File: config.mk
export PLATFORM = asap7
export DESIGN_NAME = bitwise_map_engine
export DESIGN_NICKNAME = d
export VERILOG_FILES = /design/src/rtl/bitwise_map_pkg.sv /design/src/rtl/bitmap_alu.sv /design/src/rtl/bitwise_map_engine.sv
export SDC_FILE = /design/constraint.sdc
export NUM_CORES = 1
export LEC_CHECK = 0
export BUFFER_PORTS_ARGS = -buffer_cell BUFx2_ASAP7_75t_R
export CORE_ASPECT_RATIO = 1.4
export CORE_UTILIZATION = 58
export CORNER = WC
export CTS_CLUSTER_DIAMETER = 15
export DETAILED_ROUTE_END_ITERATION = 12
export PLACE_DENSITY = 0.84
export REMOVE_ABC_BUFFERS = 1
export SLEW_MARGIN = 20
export SYNTH_ARGS = -nofsm -noshare
export SYNTH_HDL_FRONTEND = slang
export SYNTH_SLANG_ARGS = --single-unit
export TNS_END_PERCENT = 10
File: constraint.sdc
# times in ps, capacitances in fF
create_clock -name clk -period 842 [get_ports clk]
set_input_delay 84.2 -clock clk [delete_from_list [all_inputs] [get_ports clk]]
set_output_delay 84.2 -clock clk [all_outputs]
set_load 2 [all_outputs]
File: src/rtl/bitwise_map_pkg.sv
// Shared types and pure helpers for the bitwise map engine: op encoding,
// FSM states, the element-wise operation and the single-flag condition check.
package bitwise_map_pkg;

    localparam int BM_MAX_W = 64;

    typedef enum logic [2:0] {
        OP_AND  = 3'd0,
        OP_OR   = 3'd1,
        OP_XOR  = 3'd2,
        OP_ANDN = 3'd3,
        OP_NAND = 3'd4,
        OP_NOR  = 3'd5,
        OP_XNOR = 3'd6,
        OP_COPY = 3'd7
    } bitmap_op_e;

    typedef enum logic [2:0] {
        ST_IDLE, ST_EVAL, ST_READ, ST_WAIT, ST_WRITE, ST_FIN
    } bitmap_state_e;

    // Words up to BM_MAX_W bits; callers zero-extend and truncate the result.
    function automatic logic [BM_MAX_W-1:0] bitmap_apply(input bitmap_op_e op,
                                                        input logic [BM_MAX_W-1:0] a,
                                                        input logic [BM_MAX_W-1:0] b);
        case (op)
            OP_AND:  return a & b;
            OP_OR:   return a | b;
            OP_XOR:  return a ^ b;
            OP_ANDN: return a & ~b;
            OP_NAND: return ~(a & b);
            OP_NOR:  return ~(a | b);
            OP_XNOR: return ~(a ^ b);
            default: return b;
        endcase
    endfunction

    function automatic logic cond_eval(input logic uncond, input logic flag, input logic inv);
        return uncond | (flag ^ inv);
    endfunction

endpackage

File: src/rtl/bitmap_alu.sv
// Combinational element-wise operator; one instance per lane.
module bitmap_alu
    import bitwise_map_pkg::*;
#(
    parameter int WORD_W = 32
) (
    input  bitmap_op_e        op_i,
    input  logic [WORD_W-1:0] a_i,
    input  logic [WORD_W-1:0] b_i,
    output logic [WORD_W-1:0] y_o
);

    assign y_o = WORD_W'(bitmap_apply(op_i, BM_MAX_W'(a_i), BM_MAX_W'(b_i)));

endmodule

File: src/rtl/bitwise_map_engine.sv
// Sequential map engine: mem[origin+i] = op(mem[origin+i], mem[modifier+i]),
// one word at a time, reads and writes strictly alternating.
module bitwise_map_engine
    import bitwise_map_pkg::*;
#(
    parameter int WORD_W    = 32,
    parameter int ADDR_W    = 10,
    parameter int LEN_W     = 11,
    parameter int NUM_FLAGS = 8,
    parameter int RD_LAT    = 1,
    localparam int FSEL_W   = $clog2(NUM_FLAGS) + 1
) (
    input  logic                 clk,
    input  logic                 rst_n,
    input  logic                 start_i,
    output logic                 ready_o,
    input  logic [2:0]           op_i,
    input  logic [ADDR_W-1:0]    origin_i,
    input  logic [ADDR_W-1:0]    modifier_i,
    input  logic [LEN_W-1:0]     length_i,
    input  logic [FSEL_W-1:0]    flag_sel_i,
    input  logic                 flag_inv_i,
    input  logic [NUM_FLAGS-1:0] flags_i,
    output logic [ADDR_W-1:0]    rd_a_addr_o,
    output logic [ADDR_W-1:0]    rd_b_addr_o,
    output logic                 rd_en_o,
    input  logic [WORD_W-1:0]    rd_a_data_i,
    input  logic [WORD_W-1:0]    rd_b_data_i,
    output logic                 wr_en_o,
    output logic [ADDR_W-1:0]    wr_addr_o,
    output logic [WORD_W-1:0]    wr_data_o,
    output logic                 done_o,
    output logic                 skipped_o,
    output logic [LEN_W-1:0]     words_done_o
);

    typedef struct packed {
        bitmap_op_e          op;
        logic [ADDR_W-1:0]   origin;
        logic [ADDR_W-1:0]   modifier;
        logic [LEN_W-1:0]    length;
        logic [FSEL_W-1:0]   flag_sel;
        logic                flag_inv;
    } bitmap_args_t;

    bitmap_state_e       state_q;
    bitmap_args_t        args_q;
    logic [LEN_W-1:0]    idx_q;
    logic [LEN_W-1:0]    words_q;
    logic                ready_q, rd_en_q, wr_en_q, done_q, skipped_q;
    logic [ADDR_W-1:0]   rd_a_addr_q, rd_b_addr_q, wr_addr_q;
    logic [LEN_W-1:0]    idx_nxt;
    logic                cond;
    logic [WORD_W-1:0]   alu_y;

    assign idx_nxt = idx_q + 1'b1;
    assign cond    = cond_eval(args_q.flag_sel[FSEL_W-1],
                               flags_i[args_q.flag_sel[FSEL_W-2:0]], args_q.flag_inv);

    bitmap_alu #(.WORD_W(WORD_W)) u_alu (
        .op_i (args_q.op),
        .a_i  (rd_a_data_i),
        .b_i  (rd_b_data_i),
        .y_o  (alu_y)
    );

    // Read data is only valid during WRITE, so the write data stays combinational.
    assign wr_data_o    = wr_en_q ? alu_y : '0;
    assign ready_o      = ready_q;
    assign rd_en_o      = rd_en_q;
    assign rd_a_addr_o  = rd_a_addr_q;
    assign rd_b_addr_o  = rd_b_addr_q;
    assign wr_en_o      = wr_en_q;
    assign wr_addr_o    = wr_addr_q;
    assign done_o       = done_q;
    assign skipped_o    = skipped_q;
    assign words_done_o = words_q;

    always_ff @(posedge clk or negedge rst_n) begin
        if (!rst_n) begin
            state_q     <= ST_IDLE;
            args_q      <= '0;
            idx_q       <= '0;
            words_q     <= '0;
            ready_q     <= 1'b1;
            rd_en_q     <= 1'b0;
            wr_en_q     <= 1'b0;
            done_q      <= 1'b0;
            skipped_q   <= 1'b0;
            rd_a_addr_q <= '0;
            rd_b_addr_q <= '0;
            wr_addr_q   <= '0;
        end else begin
            rd_en_q <= 1'b0;
            wr_en_q <= 1'b0;
            done_q  <= 1'b0;
            case (state_q)
                ST_IDLE: if (start_i) begin
                    args_q    <= '{op: bitmap_op_e'(op_i), origin: origin_i, modifier: modifier_i,
                                   length: length_i, flag_sel: flag_sel_i, flag_inv: flag_inv_i};
                    idx_q     <= '0;
                    words_q   <= '0;
                    skipped_q <= 1'b0;
                    ready_q   <= 1'b0;
                    state_q   <= ST_EVAL;
                end
                ST_EVAL: begin
                    if (!cond) begin
                        skipped_q <= 1'b1;
                        done_q    <= 1'b1;
                        state_q   <= ST_FIN;
                    end else if (args_q.length == '0) begin
                        done_q  <= 1'b1;
                        state_q <= ST_FIN;
                    end else begin
                        rd_en_q     <= 1'b1;
                        rd_a_addr_q <= args_q.origin;
                        rd_b_addr_q <= args_q.modifier;
                        state_q     <= ST_READ;
                    end
                end
                ST_READ: begin
                    if (RD_LAT == 2) begin
                        state_q <= ST_WAIT;
                    end else begin
                        wr_en_q   <= 1'b1;
                        wr_addr_q <= rd_a_addr_q;
                        state_q   <= ST_WRITE;
                    end
                end
                ST_WAIT: begin
                    wr_en_q   <= 1'b1;
                    wr_addr_q <= rd_a_addr_q;
                    state_q   <= ST_WRITE;
                end
                ST_WRITE: begin
                    words_q <= words_q + 1'b1;
                    if (idx_nxt == args_q.length) begin
                        done_q  <= 1'b1;
                        state_q <= ST_FIN;
                    end else begin
                        idx_q       <= idx_nxt;
                        rd_en_q     <= 1'b1;
                        rd_a_addr_q <= args_q.origin + ADDR_W'(idx_nxt);
                        rd_b_addr_q <= args_q.modifier + ADDR_W'(idx_nxt);
                        state_q     <= ST_READ;
                    end
                end
                ST_FIN: begin
                    ready_q <= 1'b1;
                    state_q <= ST_IDLE;
                end
                default: state_q <= ST_IDLE;
            endcase
        end
    end

endmodule

# [After elaboration in Yosys (flattened, before gate mapping)]
# Index checks and enable logic that the tools add are counted.
[word_totals] input_bits=114 register_bits=99
[classes] n_lt_le_gt_ge=1 n_eq_ne=17 n_addsub=4 n_reduce_logical=14 mux=34 bitwise_logic=10
[op_table] op="32-bit one-hot mux with 7 select lines" count=1
[op_table] op="32-bit inverter" count=4
[op_table] op="32-bit bitwise AND" count=2
[op_table] op="10-bit two-way mux" count=6
[op_table] op="11-bit one-hot mux with 2 select lines" count=2
[op_table] op="10-bit one-hot mux with 2 select lines" count=2
[op_table] op="32-bit two-way mux" count=1
[op_table] op="32-bit bitwise OR" count=1
[op_table] op="32-bit bitwise XOR" count=1
[op_table] op="11-bit by 1-bit adder with 11-bit output (second input constant)" count=2
[op_table] op="11-bit two-way mux" count=2
[op_table] op="10-bit adder" count=2
[op_table] op="3-bit equality test (second input constant)" count=5
[op_table] op="3-bit by 2-bit equality test with 1-bit output (second input constant)" count=4
[op_table] op="3-bit two-way mux" count=4
[op_table] op="3-bit one-hot mux with 4 select lines" count=1
[op_table] op="11-bit equality test" count=1
[op_table] op="11-bit logical NOT" count=1
[op_table] op="1-bit two-way mux" count=10
[op_table] op="2-bit != test (second input constant)" count=5
[op_table] op="1-bit one-hot mux with 2 select lines" count=4
[op_table] op="2-bit nonzero test" count=4
[op_table] op="3-bit by 1-bit equality test with 1-bit output (second input constant)" count=2
[op_table] op="3-bit logical NOT" count=2
[op_table] op="8 further kinds" count=11

# [Longest topological paths before layout]
# Gate-level depths: netlist of the first run.
[logic_depth] depth_word=6 mapped_depth=13 depth_no_buf=11

# [Cells and area by module]
# Synthesis of the first run repeated with hierarchy kept, for this count alone.
[unflattened] hier_cells=1124 hier_area_um2=136.513
[modules_own_cells] mod="bitwise_map_engine" area_each_um2=97.117 cells_each=730 n_inst=1 seq_area_each_um2=37.529
[modules_own_cells] mod="bitmap_alu" area_each_um2=39.395 cells_each=394 n_inst=1 seq_area_each_um2=0.000

# [Least setup slack after synthesis of the first run]
# Ideal clock, no wire load.
[synth_path] kind="reg-to-reg" from="register idx_q[0]" to="register rd_a_addr_q[1] (netlist: rd_a_addr_o[1])" n_path_buf=2 path_stages_with_launch=13 arrival_ps=621.1 synth_period_minus_slack_ps=658.3 setup_slack_ps=183.7 path_cell_list="DFFASRHQNx1 BUFx4f OR3x1 XNOR2x2 XNOR2x2 AND5x2 AND5x2 AOI21x1 NAND3x2 INVx3 BUFx6f OA211x2 AOI21x1"
[synth_via] elab_chain_len=4
[synth_rtl] item="from (decl)" line="bitwise_map_engine.sv:48" rtl="logic [LEN_W-1:0] idx_q;"
[synth_rtl] item="from (signal assigned)" line="bitwise_map_engine.sv:142" rtl="idx_q <= idx_nxt;"
[synth_rtl] item="11-bit by 1-bit adder with 11-bit output (*)" line="bitwise_map_engine.sv:56" rtl="assign idx_nxt = idx_q + 1'b1;"
[synth_rtl] item="10-bit adder or 11-bit equality test (tied branches)" line="bitwise_map_engine.sv:144, bitwise_map_engine.sv:138"
[synth_rtl] item="10-bit two-way mux or 2-bit != test (tied branches)"
[synth_rtl] item="10-bit one-hot mux with 2 select lines or 4-bit AND reduction (tied branches)"
[synth_rtl] item="to (signal assigned)" line="bitwise_map_engine.sv:117" rtl="rd_a_addr_q <= args_q.origin;"
[synth_rtl] item="to (signal assigned)" line="bitwise_map_engine.sv:144" rtl="rd_a_addr_q <= args_q.origin + ADDR_W'(idx_nxt);"
[synth_rtl] item="to (decl)" line="bitwise_map_engine.sv:51" rtl="logic [ADDR_W-1:0] rd_a_addr_q, rd_b_addr_q, wr_addr_q;"
# Mark *: on every way between the ends. The rest lies on a longest branch, timed or not. The select of a mux whose other input is x is not followed.
# A chain may end at the register's enable or synchronous reset.

# [Worst setup path in the final report of the first run]
[layout_path] from="register idx_q[3]" to="register rd_a_addr_q[1] (netlist: rd_a_addr_o[1])"
[layout_via] elab_chain_len=4
[layout_rtl] item="11-bit by 1-bit adder with 11-bit output" line="bitwise_map_engine.sv:56"
[layout_rtl] item="11-bit equality test" line="bitwise_map_engine.sv:138" rtl="if (idx_nxt == args_q.length) begin"
[layout_rtl] item="2-bit != test (no source line)"
[layout_rtl] item="4-bit AND reduction (no source line)"
# Every way passes these cells.

==> results of run 1 <==
==> cell families after synthesis <==
kind of cell | count (synthesis) | synth area share (%)
adder cells (fa/ha/maj) | 13 | 1.543
AO/OA/AOI/OAI | 389 | 33.85
XOR/XNOR | 37 | 4.583
flip-flops | 99 | 28.98
AND/OR/NAND/NOR | 308 | 21.65
buffers and inverters | 220 | 9.357
other | 1 | 0.03378
==> metal layers <==
metal,vias to the layer above,global-route usage (%)
M4,116,3.012
M7,-,0
M2,5813,25.23
M6,0,0
M5,0,2.937
M3,673,27.52
M1,4110,-
==> path summary, 6_finish.rpt <==
path | slack [ps] | depth (start not counted) | endpoint
max in group asynchronous | 632 | 2 | idx_q[7]$_DFFE_PN0P_
hold / removal | 6 | 2 | args_q[7]$_DFFE_PN0P_
min in group asynchronous | 19 | 1 | words_done_o[4]$_DFFE_PN0P_
hold reg to reg | 85 | 1 | rd_a_addr_o[1]$_DFFE_PN0P_
setup reg to reg | 28 | 10 | rd_a_addr_o[1]$_DFFE_PN0P_
setup / recovery | 28 | 10 | rd_a_addr_o[1]$_DFFE_PN0P_
==> cell type report <==
class	count	area (µm²)	share of cell area, %
tie cells	99	4.330	2.886
clock inverters	7	0.9623	0.6414
multi-input cells	747	79.80	53.19
inverters	146	6.474	4.315
flip-flops and latches	99	37.53	25.01
clock buffers	9	0.9185	0.6122
repair buffers	220	16.23	10.82
well taps	130	3.791	2.527
==> timing repair <==
| action | 4_1_cts | 5_1_grt |
|---|---|---|
| gates resized for setup | 0 | 0 |
| hold buffers | 0 | 10 |
| endpoints found under the hold margin | 0 | 10 |
==> cell usage in the layout (no fill, tap or decap), types with 17 or more instances in the layout <==
| cell | n |
|---|---|
| AND2x2_ASAP7_75t_R | 29 |
| OA211x2_ASAP7_75t_R | 72 |
| OAI21x1_ASAP7_75t_R | 17 |
| AOI22x1_ASAP7_75t_R | 32 |
| OR3x1_ASAP7_75t_R | 58 |
| TIEHIx1_ASAP7_75t_R | 99 |
| NOR2x1_ASAP7_75t_R | 45 |
| AOI21x1_ASAP7_75t_R | 41 |
| AO21x1_ASAP7_75t_R | 130 |
| AND3x1_ASAP7_75t_R | 71 |
| BUFx2_ASAP7_75t_R | 214 |
| OR2x2_ASAP7_75t_R | 19 |
| OA21x2_ASAP7_75t_R | 63 |
| NAND2x1_ASAP7_75t_R | 64 |
| XNOR2x2_ASAP7_75t_R | 28 |
| DFFASRHQNx1_ASAP7_75t_R | 99 |
| INVx1_ASAP7_75t_R | 143 |
==> stage by stage <==
step	total power, µW	setup TNS (ps)	hold WS (ps)	setup WS, ps	cells
after floorplan	758.0	-2217	41.36	-69.23	1091
after CTS	917.1	0	3.365	37.35	1445
final	919.2	0	5.917	27.95	1457
after global routing	956.8	0	0.004538	7.179	1457
after global placement	849.4	0	86.71	57.13	1429
after detailed placement	858.1	0	86.38	40.99	1429
==> power groups by stage <==
stage	Combinational, µW	Sequential (µW)	Clock, µW
5_1_grt	663	229	64.1
3_5_place_dp	630	228	0
4_1_cts	631	225	60.9
6_report	633	225	60.9
3_3_place_gp	622	228	0
2_1_floorplan	517	241	0
==> worst max-delay path, delay by kind of cell, from the launching register on <==
family / cells / cell delay [ps]
DFF: 1 / 128
and+or+nand+nor: 5 / 378
buffers and inverters: 1 / 83
AOI/OAI and AO/OA: 4 / 185
==> registers in the layout, indices dropped and copies added, names as in the netlist, 3 cells and up <==
| name | cells |
|---|---|
| rd_b_addr_o | 10 |
| state_q | 3 |
| rd_a_addr_o | 10 |
| words_done_o | 11 |
| args_q | 39 |
| idx_q | 11 |
| wr_addr_o | 10 |
==> out/qor.tcl, run 1 <==
set qor(synthDistinctLibCells) 41
set qor(average_cell_area_after_synthesis_um2) 0.1214
set qor(leakage_power_total_uw) 1.486
set qor(detailedPlacementHpwl_um) 2203
set qor(grt.overflow.total) 0
set qor(reg2reg_from) {idx_q[3]$_DFFE_PN0P_}
set qor(floorplan.die.height_um) 19.68
set qor(yosysMostFrequentCell) {INVx1_ASAP7_75t_R}
set qor(vias) 10710
set qor(global_route_wire_length_before_repair_um) 4631
set qor(place.port_buffers) 191
set qor(cts_setup_buffers) 0
set qor(sw_share_pct) 45.55
set qor(max_freq_ghz) 1.228
set qor(drt_iter0_markers) 308
set qor(drv_cap) 0
set qor(cp_cell_sequence) {OR5x1 -> NOR2x1 -> OA221x2 -> AND5x2 -> AND5x2 -> AOI21x1 -> NAND3x2 -> INVx3 -> OA211x2 -> AOI21x1}
set qor(initial_core_utilization_pct) 58.64
set qor(timing.critical_path.fanout_max) 32
set qor(std_cell_rows) 65
set qor(tritoncts) {built}
set qor(post_synth_inst_count) 1067
set qor(clk_pin_slew_worst_paths_ps) 49
set qor(combPwrFrac_pct) 68.9
set qor(cts_htree_levels) 3
set qor(switchingPower_uw) 418.7
set qor(num_antenna_cells) 0
set qor(post_drt_wl_per_cell_um) 2.005
set qor(wirelength_m2_um) 892
set qor(power.density_mw_per_mm2) 6127
set qor(timing_hold_violations_final) 0
set qor(m4_length_um) 332
set qor(final.period_utilization_pct) 96.68
set qor(clock_power_share_pct) 6.6
set qor(cts_max_path_buffers) 2
set qor(setup_violations) 0
set qor(insertion_delay_ps) 101
set qor(global_placement_routability_congestion) 0.5682
set qor(cp_slowest_stage_delay_ps) 142
set qor(timing.max_slew.rel_slack_pct) 28.45
set qor(p_int_uw) 499.0
set qor(seq_area_frac_synth_pct) 28.98
set qor(setup.worst_path.start_class) {flop}
set qor(post_drt_via_cell_ratio) 7.352
set qor(timing.critical_path.required_ps) 911
set qor(number_of_global_route_vias_before_repair) 9642
set qor(final_core_util_pct) 67.94
set qor(finClkSkew_ps) 8.493
set qor(report.final.slew_viol_count) 0
set qor(synth.cells.most_frequent) {145 x INVx1_ASAP7_75t_R, 130 x AO21x1_ASAP7_75t_R, 99 x DFFASRHQNx1_ASAP7_75t_R, 72 x OA211x2_ASAP7_75t_R, 71 x AND3x1_ASAP7_75t_R}
set qor(postSynthRegisterBits) 99
set qor(timing_worst_setup_path_type) {flop to flop}
set qor(fin_area_um2) 150.0
set qor(timing.hold.worst.start) {length_i[2]}
set qor(gr-usage-all-layers_pct) 12.17
set qor(drt_pre_antenna_iters) 4
set qor(setup_repair_after_global_routing_missed_its_margin) {false}
set qor(timing.hold.worst.class) {primary input to flop}
set qor(worst_ep_arrival_time_ps) 883
set qor(period_minus_slack_ps) 814.1
set qor(top_signal_layer_used) {M5}
set qor(fp.coreArea_um2) 220.8
set qor(floorplan.die_area_um2) 287.8
set qor(critPathLaunch) {idx_q[3]$_DFFE_PN0P_}
set qor(placed_area_um2) 147.2
set qor(sequential_group_share_of_total_power_pct) 24.5
set qor(boundaryPins) 192
set qor(status) {finished, final reports clean}
set qor(synth_largest_area_cell) {DFFASRHQNx1_ASAP7_75t_R}
set qor(drive_above_1_share_pct) 36.47
set qor(drc_errors) 0
set qor(worstMarginPinSlew_ps) 229.0
set qor(num-nets-final) 1440
set qor(die_width_um) 14.63
set qor(cts_buffers) 9
set qor(layout.filler_cells) 1257
set qor(worst_path_max_delay_cell) {OR5x1_ASAP7_75t_R}
set qor(syn_area_um2) 129.5
set qor(detail_route.wirelength_um) 2921
set qor(dr_wl_m3_um) 1581
set qor(clock-sinks) 99
set qor(clock_tree.root_cell) {BUFx4_ASAP7_75t_R}
set qor(synthToLayoutAreaGrowth_pct) 15.87
set qor(synth_top_cells_by_area) {DFFASRHQNx1_ASAP7_75t_R 29%, AO21x1_ASAP7_75t_R 8.8%, OA211x2_ASAP7_75t_R 6.5%, OA21x2_ASAP7_75t_R 5.0%, INVx1_ASAP7_75t_R 4.9%}
set qor(yosys_most_used_dff) {DFFASRHQNx1_ASAP7_75t_R}
set qor(synth_top_cell_area_share_pct) 28.98
set qor(synth_warnings) 1
set qor(maximum_vdd_drop_v) 0.001788
set qor(crit_end_element) {flop}
set qor(drt.antenna.violating_nets) 0
set qor(asyncSetResetFlopFracSynth_pct) 100.0
set qor(grt_start_max_net_pins) 63
No activity file was read; power rests on OpenSTA's default activity.
==> run 2: changes to the inputs <==
- CELL_PAD_IN_SITES_DETAIL_PLACEMENT: default -> 1
- CELL_PAD_IN_SITES_GLOBAL_PLACEMENT: default -> 2
- CORE_UTILIZATION: 58 -> 36
- PLACE_DENSITY: 0.84 -> default
- PLACE_DENSITY_LB_ADDON: default -> 0.1
==> out/qor.tcl, run 2 (same netlist as run 1, synthesis figures left out) <==
set qor(leakage_power_total_uw) 1.512 ;# +1.7%
set qor(grt.overflow.total) 0 ;# unchanged
set qor(boundaryPins) 192 ;# unchanged
set qor(timing.hold.worst.class) {primary input to async pin}
set qor(reg2reg_from) {idx_q[0]$_DFFE_PN0P_}
set qor(switchingPower_uw) 423.9 ;# +1.2%
set qor(finalPower_uw) 943.8 ;# +2.7%
set qor(post_drt_wl_per_cell_um) 2.357 ;# +18%
set qor(timing.critical_path.required_ps) 894 ;# -17 ps
set qor(grt_start_max_net_pins) 66 ;# +4.8%
set qor(sw_share_pct) 44.91 ;# -0.64 points
set qor(drt.antenna.violating_nets) 0 ;# unchanged
set qor(drive_above_1_share_pct) 36.18 ;# -0.29 points
set qor(place.port_buffers) 191 ;# unchanged
set qor(dr_wl_m3_um) 1818 ;# +15%
set qor(max_flop_register) {args_q}
set qor(global_placement_routability_congestion) 0.5425 ;# -4.5%
set qor(worstMarginPinSlew_ps) 245.2 ;# +16.24 ps
set qor(sequential_group_share_of_total_power_pct) 23.5 ;# -1.0 points
set qor(drt_pre_antenna_iters) 4 ;# unchanged
set qor(mostFrequentLayoutCell) {BUFx2_ASAP7_75t_R}
set qor(final.period_utilization_pct) 90.66 ;# -6.0 points
set qor(combPwrFrac_pct) 68.6 ;# -0.3 points
set qor(worst_ep_arrival_time_ps) 815 ;# -68 ps
set qor(synthToLayoutAreaGrowth_pct) 17.08
set qor(detail_route.wirelength_um) 3500 ;# +20%
set qor(final_critical_path_setup_slack_ps) 78.60 ;# +50.65 ps
set qor(std_cell_rows) 82 ;# +26%
set qor(maximum_vdd_drop_v) 0.001720 ;# -3.8%
set qor(power.density_mw_per_mm2) 6226 ;# +1.6%
set qor(dpl_ws_ps) 82.00 ;# +41.01 ps
set qor(p_int_uw) 518.4 ;# +3.9%
set qor(finClkSkew_ps) 5.194 ;# -3.300 ps
set qor(cts_htree_levels) 3 ;# unchanged
set qor(die_width_um) 18.03 ;# +23%
set qor(timing.max_slew.rel_slack_pct) 23.37 ;# -5.1 points
set qor(tritoncts) {built}
set qor(clock-sinks) 99 ;# unchanged
set qor(detailedPlacementHpwl_um) 2610 ;# +18%
set qor(period_minus_slack_ps) 763.4 ;# -50.65 ps
set qor(floorplan.die_area_um2) 440.6 ;# +53%
set qor(largest_register_ffs) 39 ;# unchanged
set qor(initial_core_utilization_pct) 36.59 ;# -22 points
set qor(timing.critical_path.fanout_max) 29 ;# -9.4%
set qor(cts_max_path_buffers) 2 ;# unchanged
set qor(setup_repair_after_global_routing_missed_its_margin) {false}
set qor(vias) 10680 ;# -0.33%
set qor(cts.repair.resized) 0 ;# unchanged
set qor(cts_setup_buffers) 0 ;# unchanged
set qor(floorplan.die.height_um) 24.44 ;# +24%
set qor(status) {finished, final reports clean}
set qor(global_route_wire_length_before_repair_um) 5349 ;# +16%
set qor(setup_violations) 0 ;# unchanged
set qor(drt_iter0_markers) 244 ;# -21%
set qor(setup.worst_path.start_class) {flop}
set qor(num_antenna_cells) 0 ;# unchanged
set qor(number_of_global_route_vias_before_repair) 10120 ;# +4.9%
set qor(timing_hold_violations_final) 0 ;# unchanged
set qor(insertion_delay_ps) 81 ;# -20 ps
set qor(timing_worst_setup_path_type) {flop to flop}
set qor(fp.coreArea_um2) 353.9 ;# +60%
set qor(post_drt_via_cell_ratio) 7.190 ;# -2.2%
set qor(worstReg2RegEnd) {rd_b_addr_o[8]$_DFFE_PN0P_}
set qor(wirelength_m2_um) 1289 ;# +45%
set qor(crit_end_element) {flop}
set qor(report.final.slew_viol_count) 0 ;# unchanged
set qor(clock_power_share_pct) 7.9 ;# +1.3 points
set qor(cts_buffers) 9 ;# unchanged
set qor(num-nets-final) 1434 ;# -0.42%
set qor(gr-usage-all-layers_pct) 9.471 ;# -2.7 points
set qor(drc_errors) 0 ;# unchanged
set qor(clock_tree.root_cell) {BUFx8_ASAP7_75t_R}
set qor(clk_pin_slew_worst_paths_ps) 29 ;# -20 ps
set qor(m4_length_um) 256 ;# -23%
set qor(worst-r2r-setup-slack_ps) 79 ;# +51 ps
set qor(max_freq_ghz) 1.310 ;# +6.6%
set qor(drv_cap) 0 ;# unchanged
set qor(final_cell_mix) {204 x BUFx2_ASAP7_75t_R, 143 x INVx1_ASAP7_75t_R, 130 x AO21x1_ASAP7_75t_R}
set qor(r2r.worst_path.cells) 11 ;# +1
-- run 2: changes by cell type in the layout (fill, tap and decap cells not counted), moves of 2 or more --
cell	delta
BUFx8_ASAP7_75t_R	+10
BUFx3_ASAP7_75t_R	+2
BUFx2_ASAP7_75t_R	-10
BUFx4_ASAP7_75t_R	-9
BUFx16f_ASAP7_75t_R	+2
BUFx4f_ASAP7_75t_R	-2
BUFx6f_ASAP7_75t_R	+2
INVx6_ASAP7_75t_R	-2
-- run 2: cell type report --
| class | instances | area (µm²) |
|---|---|---|
| tie cells | 99 | 4.330 |
| repair buffers | 214 | 16.42 |
| inverters | 146 | 6.474 |
| clock inverters | 5 | 0.4520 |
| fillers | 2489 | 202.3 |
| flip-flops and latches | 99 | 37.53 |
| multi-input cells | 747 | 79.80 |
| clock buffers | 11 | 1.823 |
| well taps | 164 | 4.782 |
-- run 2: timing repair --
item,4_1_cts,5_1_grt
setup endpoints to repair,0,0
hold buffers,0,1
endpoints found under the hold margin,0,1
-- run 2: how the worst max path moves through the flow --
stage / startpoint / depth (start not counted) / end
after global placement: idx_q[0]$_DFFE_PN0P_ / 11 / rd_b_addr_o[8]$_DFFE_PN0P_
after CTS: idx_q[0]$_DFFE_PN0P_ / 11 / rd_b_addr_o[8]$_DFFE_PN0P_
after detailed placement: idx_q[0]$_DFFE_PN0P_ / 11 / rd_b_addr_o[8]$_DFFE_PN0P_
after global routing: idx_q[0]$_DFFE_PN0P_ / 11 / rd_b_addr_o[8]$_DFFE_PN0P_
final: idx_q[0]$_DFFE_PN0P_ / 11 / rd_b_addr_o[8]$_DFFE_PN0P_
after floorplan: args_q[37]$_DFFE_PN0P_ / 6 / wr_data_o[0]
-- run 2: per-layer routing --
metal | track usage [%] | up-vias | share of wire (%)
M7 | 0 | - | 0
M6 | 0 | 0 | 0
M5 | 2.827 | 0 | 3.9
M4 | 1.978 | 109 | 7.3
M3 | 20.77 | 483 | 52
M2 | 20.25 | 5987 | 37
M1 | - | 4098 | -
-- run 2: worst max-delay path, stage by stage, from the launching register on --
cell and delay (ps):
DFFASRHQNx1_ASAP7_75t_R 137, OR5x1_ASAP7_75t_R 139, NOR2x1_ASAP7_75t_R 52, OA221x2_ASAP7_75t_R 43, AND5x2_ASAP7_75t_R 47, AND5x2_ASAP7_75t_R 67, AOI21x1_ASAP7_75t_R 32, NAND3x2_ASAP7_75t_R 36
INVx3_ASAP7_75t_R 53, BUFx2_ASAP7_75t_R 61, NOR2x1_ASAP7_75t_R 22, AO31x2_ASAP7_75t_R 37
-- run 2: metrics by stage --
stage | TNS (ps) | instance area [µm²] | util (%) | cells | hold WS, ps
after detailed placement | 0 | 148.4 | 41.93 | 1464 | 84.93
after global routing | 0 | 151.6 | 42.84 | 1485 | 11.45
after CTS | 0 | 150.7 | 42.57 | 1480 | 26.78
final | 0 | 151.6 | 42.84 | 1485 | 17.31
after global placement | 0 | 148.4 | 41.93 | 1464 | 85.39
after floorplan | -2217 | 128.1 | - | 1091 | 41.36
-- run 2: power groups by stage --
stage | clock network [µW] | logic, µW | registers (µW)
final | 74.6 | 647 | 222
after global routing | 79.7 | 685 | 226
after CTS | 76.1 | 652 | 223
after detailed placement | 0 | 651 | 225
after global placement | 0 | 647 | 225
after floorplan | 0 | 517 | 241
